$ cat src/rtl/uart_tx_arbiter.sv
// Round-robin sharing of one UART transmitter among N_REQ byte producers; start pulses one cycle after acceptance.
// Ready is offered only in IDLE, so producers stall until tx_done_in; optional burst lock under UART_ARB_LOCK_EN.
module uart_tx_arbiter #(
  parameter int N_REQ     = 4,
  parameter int DATA_BITS = 8
) (
  input  logic                         sysclk_in,
  input  logic                         nrst_in,
  input  logic [N_REQ-1:0]             req_valid_in,
  input  logic [N_REQ*DATA_BITS-1:0]   req_data_in,
  input  logic [N_REQ-1:0]             req_lock_in,
  output logic [N_REQ-1:0]             req_ready_out,
  output logic                         tx_start_out,
  output logic [DATA_BITS-1:0]         tx_data_out,
  input  logic                         tx_done_in,
  output logic                         busy_out,
  output logic [$clog2(N_REQ)-1:0]     grant_idx_out
);

  localparam int IDX_W = $clog2(N_REQ);
  localparam int CW    = IDX_W + 1;

  typedef enum logic [1:0] {
    IDLE,
    LAUNCH,
    WAIT_DONE
  } state_t;

  state_t           state;
  state_t           state_nxt;
  logic [IDX_W-1:0] last_grant;
  logic [IDX_W-1:0] winner;
  logic             win_found;
  logic [CW-1:0]    cand;
  logic [IDX_W-1:0] sel;
  logic             sel_ok;
  logic             xfer;

  // Search starts just past the previous owner and wraps, giving rotating priority.
  always_comb begin
    winner    = last_grant;
    win_found = 1'b0;
    cand      = '0;
    for (int k = 1; k <= N_REQ; k++) begin
      cand = {1'b0, last_grant} + CW'(k);
      if (cand >= CW'(N_REQ)) begin
        cand = cand - CW'(N_REQ);
      end
      if (!win_found && req_valid_in[cand[IDX_W-1:0]]) begin
        winner    = cand[IDX_W-1:0];
        win_found = 1'b1;
      end
    end
  end

`ifdef UART_ARB_LOCK_EN
  logic lock_act;
  logic locked;

  // The lock owner is always last_grant, since nobody else can win while it holds.
  assign locked = lock_act & req_lock_in[last_grant];

  always_comb begin
    sel    = winner;
    sel_ok = win_found;
    if (locked) begin
      sel    = last_grant;
      sel_ok = req_valid_in[last_grant];
    end
  end

  always_ff @(posedge sysclk_in or negedge nrst_in) begin
    if (!nrst_in) begin
      lock_act <= 1'b0;
    end else if (state == IDLE) begin
      if (xfer) begin
        lock_act <= req_lock_in[sel];
      end else if (!locked) begin
        lock_act <= 1'b0;
      end
    end
  end
`else
  logic unused_lock;
  assign unused_lock = ^req_lock_in;

  always_comb begin
    sel    = winner;
    sel_ok = win_found;
  end
`endif

  assign xfer = (state == IDLE) && sel_ok;

  always_comb begin
    req_ready_out = '0;
    if (xfer && nrst_in) begin
      req_ready_out[sel] = 1'b1;
    end
  end

  always_comb begin
    state_nxt = state;
    case (state)
      IDLE:      if (xfer) state_nxt = LAUNCH;
      LAUNCH:    state_nxt = WAIT_DONE;
      WAIT_DONE: if (tx_done_in) state_nxt = IDLE;
      default:   state_nxt = IDLE;
    endcase
  end

  always_ff @(posedge sysclk_in or negedge nrst_in) begin
    if (!nrst_in) begin
      state         <= IDLE;
      last_grant    <= IDX_W'(N_REQ - 1);
      tx_start_out  <= 1'b0;
      tx_data_out   <= '0;
      busy_out      <= 1'b0;
      grant_idx_out <= '0;
    end else begin
      state        <= state_nxt;
      tx_start_out <= xfer;
      if (xfer) begin
        tx_data_out   <= req_data_in[sel*DATA_BITS +: DATA_BITS];
        last_grant    <= sel;
        grant_idx_out <= sel;
        busy_out      <= 1'b1;
      end else if (state == WAIT_DONE && tx_done_in) begin
        busy_out <= 1'b0;
      end
    end
  end

endmodule

$ cat config.mk
export PLATFORM = ihp-sg13g2
export DESIGN_NAME = uart_tx_arbiter
export DESIGN_NICKNAME = d
export VERILOG_FILES = /design/src/rtl/uart_tx_arbiter.sv
export SDC_FILE = /design/constraint.sdc
export NUM_CORES = 1
export LEC_CHECK = 0
export BUFFER_PORTS_ARGS = -buffer_cell sg13g2_buf_4
export CORE_MARGIN = 25
export CORE_UTILIZATION = 40
export DETAILED_ROUTE_END_ITERATION = 16
export HOLD_SLACK_MARGIN = 0.06
export PLACE_DENSITY = 0.74
export SYNTH_ARGS = -nofsm -noshare
export SYNTH_HDL_FRONTEND = slang
export SYNTH_SLANG_ARGS = --single-unit
$ cat constraint.sdc
create_clock -name sysclk_in -period 1 [get_ports sysclk_in]
set_input_delay 0.2 -clock sysclk_in [delete_from_list [all_inputs] [get_ports sysclk_in]]
set_output_delay 0.2 -clock sysclk_in [all_outputs]
set_load 0.03 [all_outputs]
== Word level (Yosys, flattened, before mapping) ==
Cells that the tools add are included.
Operators by class
  add/sub/neg operators: 8
  reduce and logical (&&, ||, !) cells: 13
  order comparisons: 10
  equality and inequality tests: 4
  muxes and demuxes: 28
  shifts and indexed selects: 1
Operator list (number)
  $shiftx 32x6->8: 1
  $mux 2: 10
  $lt 2x3->1 const B: 5
  $ge 3x3->1 const B: 4
  $mux 1: 11
  $bmux 1 s2: 4
  $sub 2x1->2 const B: 4
  $logic_and 1x1->1: 7
  $add 2x2->3 const B: 2
  $pmux 2 s3: 1
  $mux 4: 1
  $ne 2x2->1 const B: 2
  $add 2x1->3 const B: 1
  $add 2x3->3 const B: 1
  $logic_not 1->1: 3
  $demux 1 s2: 1
  $eq 2x1->1 const B: 1
  $eq 2x2->1 const B: 1
  $ge 2x1->1 const B: 1
  $logic_not 2->1: 1
  $reduce_and 2->1: 1
  $reduce_bool 2->1: 1
Storage, ports and cells
  output and inout port bits: 16
  input bits: 43
  bits in registers: 16
  word-level logic and storage cells: 70

== Logic depth before layout (Yosys ltp) ==
Gate-level depths: netlist of the first run.
  depth after elaboration: 20
  mapped depth: 8
  depth with buffers taken out: 7

== Worst setup path after synthesis of the first run ==
No wires, ideal clock.
  path type: reg2out
  from: register last_grant[1]
  to: output port req_ready_out[2]
  stages on the path, launching flop included: 7
  arrival: 1.017 ns
  data required time: 0.800 ns
  path slack: -0.217 ns
  cells stage by stage: dfrbpq_1 -> and2_2 -> o21ai_1 -> nand3_1 -> buf_4 -> buf_4 -> nor3_1
On the way
  cells in the longest elaborated chain, start to end: 20
  elaborated cells between the ends (all ways): 46
  those cells by class: 8 x add/sub; 6 x order compare; 23 x mux; 9 x reduce/logical
RTL lines
  start, declared: line 31  | logic [IDX_W-1:0] last_grant;
  start signal, assigned: line 115  | last_grant <= IDX_W'(N_REQ - 1);
  start signal, assigned: line 125  | last_grant <= sel;
  $add 2x1->3: line 45  | cand = {1'b0, last_grant} + CW'(k);
  $ge 3x3->1 or $sub 2x1->2 (tied branches): line 46, 47
  $mux 2: line 46  | if (cand >= CW'(N_REQ)) begin
  $bmux 1 s2: line 49  | if (!win_found && req_valid_in[cand[IDX_W-1:0]]) begin
  $mux 1 (not written as such): line 49
  $mux 1: line 49
  $logic_not 1->1: line 49
  $logic_and 1x1->1: line 49
  [... 4 more ...]
  $logic_not 1->1: line 49
  $logic_and 1x1->1: line 49
  $mux 2: line 49
  $lt 2x3->1 (not written as such) or $ge 2x1->1 (tied branches): line 98  | req_ready_out[sel] = 1'b1;
  $logic_and 1x1->1 (not written as such): line 98
  $mux 1 (not written as such): line 98
  $demux 1 s2: line 98
  $mux 4 (*): line 97  | if (xfer && nrst_in) begin
  end, declared: line 12  | output logic [N_REQ-1:0] req_ready_out,
Every way passes the cells marked *; elsewhere a longest branch is shown, timed or not. The select of a mux whose other input is x is not followed.

== Worst setup path in the final report of the first run ==
  from: register last_grant[1]
  to: output port req_ready_out[1]
Same word-level chain as after synthesis.

==> results.md, run 1 <==
* Core area at 4380 µm²
* Clock latency on the worst-skew pair at 170 ps
* Post-Syn Area per Cell at 16.5 µm²
* Crit start category: flip-flop
* Vias in the first global route at 1144
* Drt drc at 0
* Routing usage on Metal4 at 0%
* Reg-to-Reg End: tx_data_out[4]$_DFFE_PN0P_
* Die width at 119 µm
* Vias at 1067
* Lkg Pwr at 109 nW
* Gr busiest metal: Metal2
* Drt initial violations at 43
* Area Overhead vs Synth at 66.3%
* Synthesized flop and latch total at 16
* Kind of critical path: flip-flop to output port
* Metal3 GRT Util at 8.47%
* DRT Pass-1 Iters at 4
* TritonCTS clock tree: done
* Post-Syn Instances at 115
* First-pass GRT wire length at 7860 µm
* Die area at 14100 µm²
* Total gr overflow at 0
* Metal2 WL at 2810 µm
* Sequential-to-total area share from yosys stat at 41.3%
* Max-cap viol count at 0
* Headroom to the max-slew limit at 90.9%
* WL final at 5350 µm
* Initial antenna violation count at 0
* Clock Pin Slew Worst Setup and Hold Paths at 50 ps
* Max-fanout violation count at 0
* Combinational power share at 58.0%
* Failing checks: negative setup slack
* H-tree depth at 2
* Pint at 2.74 mW
* Synth Warn # at 1
* IO Pins at 59
* Fraction of layout cells with a size suffix above 1 at 53.4%
* RSZ-0062 raised after global routing: true
* Die Y at 119 µm
* Area of the multi-input gates at 1040 µm²
* Final Util at 72.1%
* Initial Util at 43.3%
* Hold Slack at 204 ps
* Hold Vio Cnt, Final at 0
* Metal3 Routed Length at 2370 µm
* Layout Nets at 246
* Net Sw Power at 1.34 mW
* Num rows at 17
* Sw Share at 32.8%
* # clock sinks at 16
* Max FO, Critical Path at 5
* Dpl cells at 191
* Register area at 787 µm²
* F_max at 0.760 GHz
* Metal4 wire len at 169 µm
* Crit Reg-Reg Startpoint: last_grant[1]$_DFFE_PN1P_
* Flop pwr share at 35.2%
* IO Port Bufs at 54
* Power per cell area at 1290 nW/µm²
* Most frequent cells in the layout: buf_4 (51), buf_1 (19), mux2_1 (15), nor2_2 (14), dfrbpq_1 (14)
* Non-filler instance count after layout at 204
* Worst EP arrival at 1120 ps
* CP Data Required Time at 800 ps
* Power share of the clock group at 6.8%
* TNS Setup at -3020 ps
* Fin crit period at 1320 ps
* Post-DP HPWL at 4470 µm
* Post-Synthesis Net Count at 158
* GP Congestion at 0.557
* Tot Pwr at 4.08 mW
* Worst VDD drop at 17.7 mV
* Final setup skew at 2.22 ps
* Final worst slack at -315 ps
* Wire per inst at 26.2 µm
* R2R setup slack at -230 ps
* Inserted Clock Buffers at 5
* CTS max path bufs at 2
* Routing usage on Metal2 at 12.7%
* ANT cells at 0
* Fillers at 202
* Status: complete, but fails checks
* Largest net degree at the start of global routing at 9
* Distinct cells, synth at 26
* Final Setup Violations at 14
* Clk root buf: buf_2
* CP Capture Type: output port
* Tcrit/Tclk final at 132%
* Leading cell type in the layout, fill and taps excluded: buf_4
* Mapped Area at 1900 µm²
* Global-route usage over all layers at 5.17%
* N_taps at 0
* Slew @ Worst Pin at 229 ps
* Min-delay worst type: input pin to async pin
* Routed Antenna Nets at 0
* FF-to-FF path depth at 9
* Final Slew Violations at 0
* Post-DR vias/cell at 5.23
-- worst max-delay path by stage --
| stage | startpoint | end | slack [ps] |
|---|---|---|---|
| 6_report | last_grant[1]$_DFFE_PN1P_ | req_ready_out[1] | -320 |
| 3_3_place_gp | req_valid_in[1] | req_ready_out[0] | -170 |
| 3_5_place_dp | req_valid_in[1] | req_ready_out[0] | -210 |
| 4_1_cts | last_grant[1]$_DFFE_PN1P_ | req_ready_out[1] | -350 |
| 2_1_floorplan | last_grant[1]$_DFFE_PN1P_ | req_ready_out[0] | -110 |
| 5_1_grt | last_grant[1]$_DFFE_PN1P_ | req_ready_out[0] | -400 |
-- cell families after synthesis --
logic type / share of synthesized area [%]
buffers and inverters: 6.12
AO/OA/AOI/OAI: 7.27
multiplexers: 14.3
flip-flops: 41.3
AND/OR/NAND/NOR: 31.0
-- routing by layer --
metal	share of wire (%)	vias to the layer above
Metal5	0	-
Metal4	3.2	0
Metal3	44	29
Metal2	53	462
Metal1	-	576
-- power groups by stage --
stage	clock [mW]	sequential, mW	combinational, mW
2_1_floorplan	0	1.63	1.10
6_report	0.278	1.43	2.37
3_5_place_dp	0	1.45	2.08
5_1_grt	0.308	1.46	2.54
4_1_cts	0.283	1.44	2.13
3_3_place_gp	0	1.43	2.02
-- synthesized netlist by cell type --
cell type / count / area share, %
and2_2: 1 / 0.57
nor2b_1: 3 / 1.4
or3_1: 1 / 0.67
mux2_1: 15 / 14
buf_4: 3 / 2.3
dfrbpq_1: 16 / 41
nand2b_2: 2 / 1.5
nand2b_1: 1 / 0.48
and2_1: 1 / 0.48
inv_1: 6 / 1.7
nor3_1: 3 / 1.4
nor3_2: 9 / 7.7
inv_2: 1 / 0.38
a21oi_1: 3 / 1.4
o21ai_1: 9 / 4.3
nand2_2: 1 / 0.57
nand3_1: 3 / 1.4
nor4_1: 1 / 0.57
nand3b_1: 1 / 0.67
nand2_1: 4 / 1.5
buf_2: 1 / 0.48
nor2_1: 19 / 7.3
a221oi_1: 1 / 0.76
a21oi_2: 1 / 0.76
nor2_2: 8 / 4.6
buf_8: 1 / 1.2
-- area by class of cell --
cell class              instances  area share (%)
repair buffers                 86            38.8
multi-input cells              87            32.9
flip-flops and latches         16            24.9
clock buffers                   8            2.13
inverters                       7            1.26
-- flip-flops by register name (all words and copies together), names as in the netlist --
signal,flops
tx_data_out,8
grant_idx_out,2
last_grant,2
state,2
busy_out,1
tx_start_out,1
-- worst max-delay path: stages (launching register included) --
cell and delay, ps:
dfrbpq_2 220, and2_2 130, a21oi_2 60, nor3_2 160, nand3_1 100, buf_2 110
nor2b_2 60, buf_8 90
-- through the flow --
stage               worst slack (ps)  instance area, µm²
finish                          -315                3160
global route                    -402                3160
CTS                             -348                3020
detailed placement              -213                2910
global placement                -167                2910
floorplan                       -112                1960
-- repair_timing --
item / in CTS / in global routing
setup buffers: 1 / 5
pin swaps: 5 / 11
endpoints found under the setup margin: 14 / 16
gates resized for setup: 4 / 17
hold buffers: 0 / 0
(Power assumes the default switching activity.)
==> run 2, diff against run 1 <==
--- a/config.mk
+++ b/config.mk
@@ -7,10 +7,10 @@
 export LEC_CHECK = 0
 export BUFFER_PORTS_ARGS = -buffer_cell sg13g2_buf_4
 export CORE_MARGIN = 25
-export CORE_UTILIZATION = 40
+export CORE_UTILIZATION = 43
 export DETAILED_ROUTE_END_ITERATION = 16
 export HOLD_SLACK_MARGIN = 0.06
-export PLACE_DENSITY = 0.74
+export PLACE_DENSITY = 0.79
 export SYNTH_ARGS = -nofsm -noshare
 export SYNTH_HDL_FRONTEND = slang
 export SYNTH_SLANG_ARGS = --single-unit
==> run 2 against run 1 <==
Net effect:
- the flow still finishes with violations (negative setup slack)
- cell count shrank 2.0%
- global-route usage grew 0.067 points
- die area shrank 4.1%
- via count grew 3.1%
- total power shrank 4.5%
- first-iteration DRC count shrank 7.0%
- utilization grew 0.31 points
- clock skew grew 2.2 ps
- flip-flop and latch count is the same
- largest power group unchanged
==> results.md, run 2 (same netlist as run 1, synthesis figures left out) <==
* First-pass GRT wire length at 7800 µm
* Fin crit period at 1300 ps
* Initial Util at 44.9%
* Min-delay worst type: input pin to async pin
* Vias at 1100
* Crit start category: flip-flop
* Fillers at 185
* CP top delay family: simple AND/OR/NAND/NOR gates
* Most frequent cells in the layout: buf_4 (54), buf_1 (19), nor2_1 (15), mux2_1 (15), dfrbpq_1 (15)
* Clock latency on the worst-skew pair at 180 ps
* Die Y at 116 µm
* Tcrit/Tclk final at 130%
* Inserted Clock Buffers at 5
* Largest stage delay on the critical path at 220 ps
* # clock sinks at 16
* F_max at 0.771 GHz
* Final Setup Violations at 16
* Pre-CTS WS at -216 ps
* Largest net degree at the start of global routing at 9
* Final Slew Violations at 0
* Status: complete, but fails checks
* Global-route usage over all layers at 5.23%
* Max FO, Critical Path at 5
* Post-DP HPWL at 4410 µm
* TritonCTS clock tree: done
* Worst path bufs/invs at 3
* Lkg Pwr at 104 nW
* Final worst slack at -296 ps
* Wire per inst at 26.0 µm
* Non-filler instance count after layout at 200
* Kind of critical path: flip-flop to output port
* Metal3 GRT Util at 8.92%
* Leading cell type in the layout, fill and taps excluded: buf_4
* ANT cells at 0
* Worst EP arrival at 1100 ps
* Routing usage on Metal4 at 0%
* CP Data Required Time at 800 ps
* Max-cap viol count at 0
* Area Overhead vs Synth at 61.2%
* Hold Slack at 209 ps
* Clock Pin Slew Worst Setup and Hold Paths at 50 ps
* Hold Vio Cnt, Final at 0
* Layout Nets at 242
* Fin area at 3060 µm²
* IO Pins at 59
* Final setup skew at 4.37 ps
* CTS max path bufs at 2
* Routing usage on Metal2 at 12.4%
* DRT Pass-1 Iters at 4
* Initial antenna violation count at 0
* WL final at 5190 µm
* Area of the multi-input gates at 1040 µm²
* Drt drc at 0
* CP max stage cell: dfrbpq_2
* Register area at 786 µm²
* Drt initial violations at 40
* Reg with most FFs: tx_data_out
* GP Congestion at 0.575
* CP Capture Type: output port
* Num rows at 17
* Slew @ Worst Pin at 218 ps
* Power per cell area at 1270 nW/µm²
* Dpl cells at 188
* Most frequent CP cell: buf_1
* Core area at 4230 µm²
* Total gr overflow at 0
* Dpl cell area at 2870 µm²
* Max reg flops at 8
* H-tree depth at 2
* RSZ-0062 raised after global routing: true
* Die area at 13600 µm²
* Failing checks: negative setup slack
* Max-fanout violation count at 0
* Worst path cell trace: buf_1, nand2_1, a21oi_1, nor3_2, buf_1, nor2_1, and2_1, buf_4
* Routed Antenna Nets at 0
* IO Port Bufs at 54
* Clk root buf: buf_2
* Die width at 116 µm
* Fraction of layout cells with a size suffix above 1 at 52.0%
* Worst VDD drop at 17.4 mV
* Gr busiest metal: Metal2
* Hold_buf cts at 0
* Headroom to the max-slew limit at 91.3%
* Post-DR vias/cell at 5.50
* Vias in the first global route at 1154
* N_taps at 0
## run 2: cell types whose count changed in the layout (fill, tap and decap cells not counted), sizes merged
cell,before,now
buf,94,90
## run 2: power breakdown
| group | switching, mW | internal [mW] | total (mW) |
|---|---|---|---|
| Clock | 0.142 | 0.132 | 0.274 |
| Combinational | 1.02 | 1.16 | 2.18 |
| Sequential | 0.140 | 1.30 | 1.44 |
## run 2: what timing repair did
action | CTS | global route
pin swaps | 5 | 7
setup endpoints to repair | 15 | 16
resized for setup | 9 | 8
setup buffers | 4 | 2
## run 2: worst paths after layout
| path | start | to | slack (ps) | cells past startpoint |
|---|---|---|---|---|
| worst max-delay path | last_grant[1]$_DFFE_PN1P_ | req_ready_out[3] | -300 | 8 |
| min in group sysclk_in | req_data_in[2] | tx_data_out[2]$_DFFE_PN0P_ | 240 | 3 |
| max in group asynchronous | nrst_in | grant_idx_out[0]$_DFFE_PN0P_ | 520 | 2 |
| worst min-delay path | nrst_in | tx_data_out[4]$_DFFE_PN0P_ | 210 | 1 |
| worst max register to register | last_grant[1]$_DFFE_PN1P_ | tx_data_out[4]$_DFFE_PN0P_ | -210 | 10 |
| worst min register to register | state[1]$_DFFE_PN0P_ | busy_out$_DFFE_PN0P_ | 310 | 1 |
## run 2: area by class of cell
| cell class | count | area share [%] |
|---|---|---|
| multi-input cells | 87 | 34.0 |
| flip-flops and latches | 16 | 25.7 |
| inverters | 7 | 1.30 |
| repair buffers | 82 | 36.8 |
| clock buffers | 8 | 2.19 |
## run 2: through the flow
step                utilization [%]  setup TNS (ps)  power [mW]
floorplan                         -            -389        2.72
global placement               67.9           -1870        3.38
detailed placement             67.9           -2560        3.46
CTS                            71.5           -3160        3.85
global route                   72.4           -4320        4.11
finish                         72.4           -2860        3.90
## run 2: layer usage
| metal | wire [µm] | share of wire (%) | vias to the layer above |
|---|---|---|---|
| Metal1 | - | - | 573 |
| Metal2 | 2620 | 51 | 504 |
| Metal3 | 2480 | 48 | 23 |
| Metal4 | 91 | 1.8 | 0 |
| Metal5 | 0 | 0 | - |
